--- config.mk ---
export PLATFORM = ihp-sg13g2
export DESIGN_NAME = jtag_drv_flat
export DESIGN_NICKNAME = d
export VERILOG_FILES = /design/src/rtl/jtag_drv_if.sv /design/src/rtl/jtag_drv.sv /design/src/flat_wrapper.sv
export SDC_FILE = /design/constraint.sdc
export NUM_CORES = 1
export LEC_CHECK = 0
export BUFFER_PORTS_ARGS = -buffer_cell sg13g2_buf_2
export CORE_MARGIN = 20
export CORE_UTILIZATION = 25
export DETAILED_ROUTE_END_ITERATION = 8
export RECOVER_POWER = 25
export SYNTH_ARGS = -nofsm -noshare
export SYNTH_HDL_FRONTEND = slang
export SYNTH_SLANG_ARGS = --single-unit
--- constraint.sdc ---
create_clock -name clk -period 1.4 [get_ports clk]
set_input_delay 0.21 -clock clk [delete_from_list [all_inputs] [get_ports clk]]
set_output_delay 0.21 -clock clk [all_outputs]
set_load 0.02 [all_outputs]
--- src/rtl/jtag_drv_if.sv ---
// ============================================================================
// jtag_drv_if : command/response handshake bundle for the jtag_drv driver
// Revision    : 1.0
// ============================================================================
`default_nettype none

interface jtag_drv_if #(
  parameter int MAX_LEN = 32,
  parameter int LEN_W   = 6
) ();
  logic               cmd_valid;
  logic               cmd_ready;
  logic [1:0]         cmd_op;
  logic [LEN_W-1:0]   cmd_len;
  logic [MAX_LEN-1:0] cmd_data;
  logic               rsp_valid;
  logic               rsp_ready;
  logic [MAX_LEN-1:0] rsp_data;

  modport master (
    output cmd_valid, cmd_op, cmd_len, cmd_data, rsp_ready,
    input  cmd_ready, rsp_valid, rsp_data
  );

  modport slave (
    input  cmd_valid, cmd_op, cmd_len, cmd_data, rsp_ready,
    output cmd_ready, rsp_valid, rsp_data
  );
endinterface

`default_nettype wire

--- src/rtl/jtag_drv.sv ---
// ============================================================================
// jtag_drv : host-side JTAG driver generating tck/tms/tdi from clk-domain cmds
//            Optional JTAG_DRV_TCKCNT_EN adds a saturating tck rise counter.
// Revision : 1.0
// ============================================================================
`default_nettype none

module jtag_drv #(
  parameter int TCK_DIV = 2,
  parameter int MAX_LEN = 32,
  parameter int LEN_W   = 6
) (
  input  logic       clk,
  input  logic       rst_n,
  jtag_drv_if.slave  bus,
  output logic       tck,
  output logic       tms,
  output logic       tdi,
  input  logic       tdo,
  output logic       busy
`ifdef JTAG_DRV_TCKCNT_EN
  ,
  output logic [15:0] tck_count
`endif
);

  localparam logic [1:0] c_OP_RESET = 2'b00;
  localparam logic [1:0] c_OP_IR    = 2'b01;
  localparam logic [1:0] c_OP_DR    = 2'b10;
  localparam logic [1:0] c_OP_IDLE  = 2'b11;

  localparam logic [2:0] c_ST_IDLE  = 3'd0;
  localparam logic [2:0] c_ST_PRE   = 3'd1;
  localparam logic [2:0] c_ST_SHIFT = 3'd2;
  localparam logic [2:0] c_ST_POST  = 3'd3;
  localparam logic [2:0] c_ST_RSP   = 3'd4;

  localparam int c_DIV_W = (TCK_DIV > 1) ? $clog2(TCK_DIV) : 1;

  logic [2:0]         r_state;
  logic [2:0]         w_next;
  logic               r_rdy_en;
  logic               r_synced;
  logic               r_post;
  logic [1:0]         r_op;
  logic [LEN_W-1:0]   r_len;
  logic [LEN_W-1:0]   r_bit;
  logic [LEN_W-1:0]   w_len;
  logic [MAX_LEN-1:0] r_data;
  logic [MAX_LEN-1:0] r_cap;
  logic [MAX_LEN-1:0] r_rsp;
  logic [10:0]        r_pat;
  logic [10:0]        w_pat;
  logic [3:0]         r_pre_cnt;
  logic [3:0]         w_pre_cnt;
  logic [c_DIV_W-1:0] r_div;
  logic               w_accept;
  logic               w_active;
  logic               w_phase_end;
  logic               w_rise;
  logic               w_pulse_end;
  logic               w_last_bit;

  assign w_accept    = bus.cmd_valid && bus.cmd_ready;
  assign w_active    = (r_state == c_ST_PRE) || (r_state == c_ST_SHIFT) || (r_state == c_ST_POST);
  assign w_phase_end = w_active && (r_div == c_DIV_W'(TCK_DIV - 1));
  assign w_rise      = w_phase_end && !tck;
  assign w_pulse_end = w_phase_end && tck;
  assign w_last_bit  = (r_bit == (r_len - LEN_W'(1)));

  // Zero length behaves as one bit; oversize lengths clamp to the data width
  always_comb begin
    w_len = bus.cmd_len;
    if (bus.cmd_len == '0)
      w_len = LEN_W'(1);
    else if (bus.cmd_len > LEN_W'(MAX_LEN))
      w_len = LEN_W'(MAX_LEN);
  end

  // PRE tms pattern, LSB first; an unsynced shift carries the TAP reset in front
  always_comb begin
    w_pat     = '0;
    w_pre_cnt = '0;
    case (bus.cmd_op)
      c_OP_RESET: begin w_pat = 11'b000_0011_1111; w_pre_cnt = 4'd7; end
      c_OP_IR: begin
        if (r_synced) begin w_pat = 11'b000_0000_0011; w_pre_cnt = 4'd4; end
        else          begin w_pat = 11'b001_1011_1111; w_pre_cnt = 4'd11; end
      end
      c_OP_DR: begin
        if (r_synced) begin w_pat = 11'b000_0000_0001; w_pre_cnt = 4'd3; end
        else          begin w_pat = 11'b000_1011_1111; w_pre_cnt = 4'd10; end
      end
      default: ;
    endcase
  end

  always_ff @(posedge clk or negedge rst_n) begin
    if (!rst_n) r_state <= c_ST_IDLE;
    else        r_state <= w_next;
  end

  always_comb begin
    w_next = r_state;
    case (r_state)
      c_ST_IDLE:  if (w_accept) w_next = (bus.cmd_op == c_OP_IDLE) ? c_ST_SHIFT : c_ST_PRE;
      c_ST_PRE:   if (w_pulse_end && (r_pre_cnt == 4'd1))
                    w_next = (r_op == c_OP_RESET) ? c_ST_RSP : c_ST_SHIFT;
      c_ST_SHIFT: if (w_pulse_end && w_last_bit)
                    w_next = (r_op == c_OP_IDLE) ? c_ST_RSP : c_ST_POST;
      c_ST_POST:  if (w_pulse_end && r_post) w_next = c_ST_RSP;
      c_ST_RSP:   if (bus.rsp_ready) w_next = c_ST_IDLE;
      default:    w_next = c_ST_IDLE;
    endcase
  end

  always_comb begin
    bus.cmd_ready = r_rdy_en && (r_state == c_ST_IDLE);
    bus.rsp_valid = (r_state == c_ST_RSP);
    bus.rsp_data  = r_rsp;
    busy          = w_active;
  end

  always_ff @(posedge clk or negedge rst_n) begin
    if (!rst_n) begin
      tck       <= 1'b0;
      tms       <= 1'b1;
      tdi       <= 1'b0;
      r_rdy_en  <= 1'b0;
      r_synced  <= 1'b0;
      r_post    <= 1'b0;
      r_op      <= '0;
      r_len     <= '0;
      r_bit     <= '0;
      r_data    <= '0;
      r_cap     <= '0;
      r_rsp     <= '0;
      r_pat     <= '0;
      r_pre_cnt <= '0;
      r_div     <= '0;
    end else begin
      r_rdy_en <= 1'b1;
      if (w_accept) begin
        r_op      <= bus.cmd_op;
        r_len     <= w_len;
        r_data    <= bus.cmd_data;
        r_cap     <= '0;
        r_bit     <= '0;
        r_div     <= '0;
        r_post    <= 1'b0;
        r_pat     <= w_pat;
        r_pre_cnt <= w_pre_cnt;
        tdi       <= 1'b0;
        tms       <= (bus.cmd_op == c_OP_IDLE) ? 1'b0 : w_pat[0];
        if (bus.cmd_op != c_OP_IDLE) r_synced <= 1'b1;
      end else if (w_active) begin
        if (!w_phase_end) begin
          r_div <= r_div + c_DIV_W'(1);
        end else if (!tck) begin
          r_div <= '0;
          tck   <= 1'b1;
          // Captured bits enter at the top and are right-aligned at the end
          if ((r_state == c_ST_SHIFT) && (r_op != c_OP_IDLE))
            r_cap <= {tdo, r_cap[MAX_LEN-1:1]};
        end else begin
          r_div <= '0;
          tck   <= 1'b0;
          case (r_state)
            c_ST_PRE: begin
              if (r_pre_cnt != 4'd1) begin
                r_pat     <= r_pat >> 1;
                r_pre_cnt <= r_pre_cnt - 4'd1;
                tms       <= r_pat[1];
              end else if (r_op != c_OP_RESET) begin
                tms <= (r_len == LEN_W'(1));
                tdi <= r_data[0];
              end
            end
            c_ST_SHIFT: begin
              if (!w_last_bit) begin
                r_bit  <= r_bit + LEN_W'(1);
                r_data <= r_data >> 1;
                tms    <= (r_op != c_OP_IDLE) && ((r_bit + LEN_W'(2)) == r_len);
                tdi    <= (r_op != c_OP_IDLE) && r_data[1];
              end else begin
                tms <= (r_op != c_OP_IDLE);
                tdi <= 1'b0;
              end
            end
            c_ST_POST: begin
              if (!r_post) begin
                r_post <= 1'b1;
                tms    <= 1'b0;
              end
            end
            default: ;
          endcase
          if (w_next == c_ST_RSP)
            r_rsp <= ((r_op == c_OP_IR) || (r_op == c_OP_DR)) ?
                     (r_cap >> (MAX_LEN - int'(r_len))) : '0;
        end
      end
    end
  end

`ifdef JTAG_DRV_TCKCNT_EN
  always_ff @(posedge clk or negedge rst_n) begin
    if (!rst_n)
      tck_count <= '0;
    else if (w_rise && (tck_count != 16'hFFFF))
      tck_count <= tck_count + 16'd1;
  end
`endif

endmodule

`default_nettype wire

--- src/flat_wrapper.sv ---
// flat-port wrapper written by rule: the top's interface ports become plain ports
module jtag_drv_flat 
#(
  parameter int TCK_DIV = 2,
  parameter int MAX_LEN = 32,
  parameter int LEN_W   = 6
)
  (clk, rst_n, tck, tms, tdi, tdo, busy, bus_cmd_valid, bus_cmd_op, bus_cmd_len, bus_cmd_data, bus_rsp_ready, bus_cmd_ready, bus_rsp_valid, bus_rsp_data);
  jtag_drv_if #(.MAX_LEN(MAX_LEN), .LEN_W(LEN_W)) bus_i ();
  input  logic clk;
  input  logic rst_n;
  output logic tck;
  output logic tms;
  output logic tdi;
  input  logic tdo;
  output logic busy;
  input wire logic [$bits(bus_i.cmd_valid)-1:0] bus_cmd_valid;
  input wire logic [$bits(bus_i.cmd_op)-1:0] bus_cmd_op;
  input wire logic [$bits(bus_i.cmd_len)-1:0] bus_cmd_len;
  input wire logic [$bits(bus_i.cmd_data)-1:0] bus_cmd_data;
  input wire logic [$bits(bus_i.rsp_ready)-1:0] bus_rsp_ready;
  output wire logic [$bits(bus_i.cmd_ready)-1:0] bus_cmd_ready;
  output wire logic [$bits(bus_i.rsp_valid)-1:0] bus_rsp_valid;
  output wire logic [$bits(bus_i.rsp_data)-1:0] bus_rsp_data;
  assign bus_i.cmd_valid = bus_cmd_valid;
  assign bus_i.cmd_op = bus_cmd_op;
  assign bus_i.cmd_len = bus_cmd_len;
  assign bus_i.cmd_data = bus_cmd_data;
  assign bus_i.rsp_ready = bus_rsp_ready;
  assign bus_cmd_ready = bus_i.cmd_ready;
  assign bus_rsp_valid = bus_i.rsp_valid;
  assign bus_rsp_data = bus_i.rsp_data;
  jtag_drv #(.TCK_DIV(TCK_DIV), .MAX_LEN(MAX_LEN), .LEN_W(LEN_W)) u_core (.clk(clk), .rst_n(rst_n), .bus(bus_i), .tck(tck), .tms(tms), .tdi(tdi), .tdo(tdo), .busy(busy));
endmodule
==> flow_summary_export.csv <==
group,metric,value,unit
place,hpwl,29200,um
synthesis,synth_cell_types,34,
synthesis,yosysWarningCount,1,
critical_path,crit_fanout,8,
global_routing,antenna_found_initial,0,
clock_network,insertion_delay,0.38,ns
critical_path,start_kind,"flop",
run_status,outcome,"complete, but fails checks",
synthesis,syn_inst,972,
sta,skew,0.00907,ns
clock_network,h-tree-depth,5,
die,tap_cells,0,
detailed_routing,avgViaCountPerCell,6.29,
finish,final_common_cell,"buf_1",
detailed_routing,wl_metal3,17400,um
sta,worst_slew_pin_slew,0.261,ns
pwr,ir_drop,35.4,mV
die,start_util,25.5,%
detailed_routing,vias,8312,
global_routing,grt_max_degree,17,
die,num_rows,65,
global_routing,grt_pass1_vias,8544,
finish,final_nets,1365,
synthesis,synth-seq-area-share,41.4,%
synthesis,ys_seq_elements,132,
detailed_routing,ant_nets,0,
sta,setup_viol,70,
detailed_routing,dr.first_iter.drc_count,468,
critical_path,r2r-start,"u_core.r_len[2]$_DFFE_PN0P_",
clock_network,clockRootBuffer,"buf_8",
synthesis,ys.flop_type,"dfrbpq_1",
clock_network,clkSinkCount,132,
die,fp.dieW,290,um
pwr,power_density,1100,nW/um^2
detailed_routing,wl_metal2,19400,um
sta,max_freq,0.633,GHz
finish,drive_gt1_share,22.8,%
die,dieArea,84100,sq um
detailed_routing,drt_first_pass_iters,4,
detailed_routing,drc,0,
critical_path,startpoint,"u_core.r_len[2]$_DFFE_PN0P_",
pwr,leakagePower,2.68,uW
synthesis,synth_fp_nets,1017,
job,timing.max_cap.violations,0,
place,portBuffers,82,
critical_path,cp_data_arrival_time,1.83,ns
clock_network,clkTransAtPathRegs,0.02,ns
synthesis,yosys-top-cells-area,"dfrbpq_1, mux2_1, nand2_1, mux4_1, a21oi_1",
finish,n_fill_cell,3910,
sta,fin_ws,-0.179,ns
global_routing,grt_pass1_wl,58600,um
die,num_io_pins,83,
die,core_area,61300,sq um
sta,period_minus_slack,1.58,ns
critical_path,critPathRequiredTime,1.65,ns
place,gp_congestion,0.536,
detailed_routing,routedWlPerCell,28.9,um
finish,area.sequential,6470,sq um
sta,fin_tns_setup,-8.30,ns
run_status,violations,"max-fanout violations, negative setup slack",
hold_path,hold_class,"input pin to flop",
clock_network,clockBufferDepth,3,
critical_path,ff2ff_path_depth,8,
sta,slew_headroom,89.6,%
finish,layout_common_cells,"buf_1, buf_2, dfrbpq_1, nand2_1, mux2_1",
detailed_routing,route.metal4.wl,1360,um
synthesis,yosysTopAreaCellShare,41.4,%
synthesis,yosysTopAreaCell,"dfrbpq_1",
sta,drv_slew,0,
finish,diodes,0,
finish,multi_input_comb_area,8190,sq um
sta,rsz0062_at_grt,"true",
place,place_ws,-0.286,ns
sta,timing_hold_violations_final,0,
die,die_y,290,um
synthesis,synth.avg_cell_area,16.1,sq um
pwr,fin_total_pwr,23100,uW
sta,min_period_over_period,113,%
clock_network,cts_tree,"done",
global_routing,grt_usage,5.88,%
clock_network,cts_buffers,49,
finish,syn_to_final_growth,34.8,%
sta,drv_fanout,1,
synthesis,synth_area,15600,sq um
critical_path,cp-end-kind,"flop",
critical_path,worstSetupPathType,"flop to flop",
hold_path,worstHoldStart,"bus_cmd_len[5]",
detailed_routing,wirelength,38200,um
global_routing,overflow,0,
hold_path,whs_path_depth,2,
==> worst paths after layout <==
path                                                       endpoint  slack, ns
worst max-delay path                  u_core.r_data[13]$_DFFE_PN0P_      -0.18
worst min-delay path                    u_core.r_len[0]$_DFFE_PN0P_       0.02
worst max register to register        u_core.r_data[13]$_DFFE_PN0P_      -0.18
worst min register to register  u_core.bus.rsp_data[10]$_DFFE_PN0P_       0.28
max in group asynchronous             u_core.r_data[29]$_DFFE_PN0P_       0.09
min in group asynchronous              u_core.r_data[0]$_DFFE_PN0P_       0.19
==> routing by layer <==
metal / global-route usage (%) / part of all wire (%) / vias up
Metal1: - / - / 4252
Metal2: 13.8 / 51 / 3827
Metal3: 9.97 / 45 / 220
Metal4: 0.143 / 3.6 / 13
Metal5: 0.0243 / 0.32 / -
==> cell type report <==
| class | count | share of cell area (%) |
|---|---|---|
| clock inverters | 4 | 0.103 |
| clock buffers | 49 | 7.15 |
| tie cells | 1 | 0.0345 |
| multi-input cells | 690 | 38.9 |
| repair buffers | 415 | 22.3 |
| inverters | 31 | 0.802 |
| flip-flops and latches | 132 | 30.8 |
==> kinds of logic after synthesis <==
family                    count (synthesis)  share of synthesized area, %
AOI/OAI and AO/OA                       216                          14.3
xor gates and xnor gates                 24                          2.23
muxes                                   113                          15.7
DFF                                     132                          41.4
other                                     1                        0.0465
buffers and inverters                   149                          7.55
and+or+nand+nor                         337                          18.7
==> worst max-delay path: stages (launching register included) <==
cell      delay [ns]
dfrbpq_2        0.21
nor4_2          0.21
xnor2_1         0.13
a221oi_1        0.13
o21ai_1         0.22
buf_8           0.16
buf_8           0.09
mux2_1          0.17
mux2_1          0.12
==> what timing repair did <==
action | in CTS | in global routing
pin swaps | 26 | 43
hold endpoints to repair | 5 | 28
setup buffers | 18 | 11
endpoints found under the setup margin | 73 | 108
gates resized for setup | 50 | 76
hold buffers | 5 | 28
==> metrics by stage <==
| step | cells | utilization (%) | hold slack [ns] | cell area [sq um] |
|---|---|---|---|---|
| CTS | 1284 | 32.6 | 0.00108 | 20000 |
| detailed placement | 1208 | 29.2 | 0.277 | 17900 |
| global route | 1322 | 34.3 | 0.0139 | 21100 |
| finish | 1322 | 34.3 | 0.0245 | 21100 |
| floorplan | 972 | - | 0.266 | 15700 |
| global placement | 1206 | 29.2 | 0.271 | 17900 |
==> synth_stat cells (3+ instances only) <==
master,instances
dfrbpq_1,132
nand2_1,131
mux2_1,93
buf_1,85
a21oi_1,71
o21ai_1,57
nor2_1,51
a22oi_1,41
inv_1,31
a21o_1,26
nand3_1,25
buf_2,24
nor3_1,24
a221oi_1,21
and2_1,21
mux4_1,20
xnor2_1,20
nand2b_1,13
nand3b_1,13
nor2b_1,10
or3_1,10
nor4_1,8
or2_1,8
and3_1,7
nand4_1,7
buf_8,5
buf_4,4
xor2_1,4
nor4_2,3
or4_1,3
==> power by group <==
group	switching [uW]	total (uW)	internal (uW)
logic	4990	10200	5200
clock network	1420	4810	3390
registers	948	8100	7150
==> flip-flops by register name, indices dropped and copies added, names as in the netlist <==
| name | cells |
|---|---|
| u_core.r_synced | 1 |
| u_core.r_post | 1 |
| u_core.r_div | 1 |
| u_core.r_state | 3 |
| u_core.r_op | 2 |
| u_core.tms | 1 |
| u_core.r_pat | 8 |
| u_core.r_cap | 32 |
| u_core.tdi | 1 |
| u_core.tck | 1 |
| u_core.r_bit | 6 |
| u_core.r_len | 6 |
| u_core.r_data | 32 |
| u_core.r_rdy_en | 1 |
| u_core.bus.rsp_data | 32 |
| u_core.r_pre_cnt | 4 |
Power figures use the tool's default switching activity.
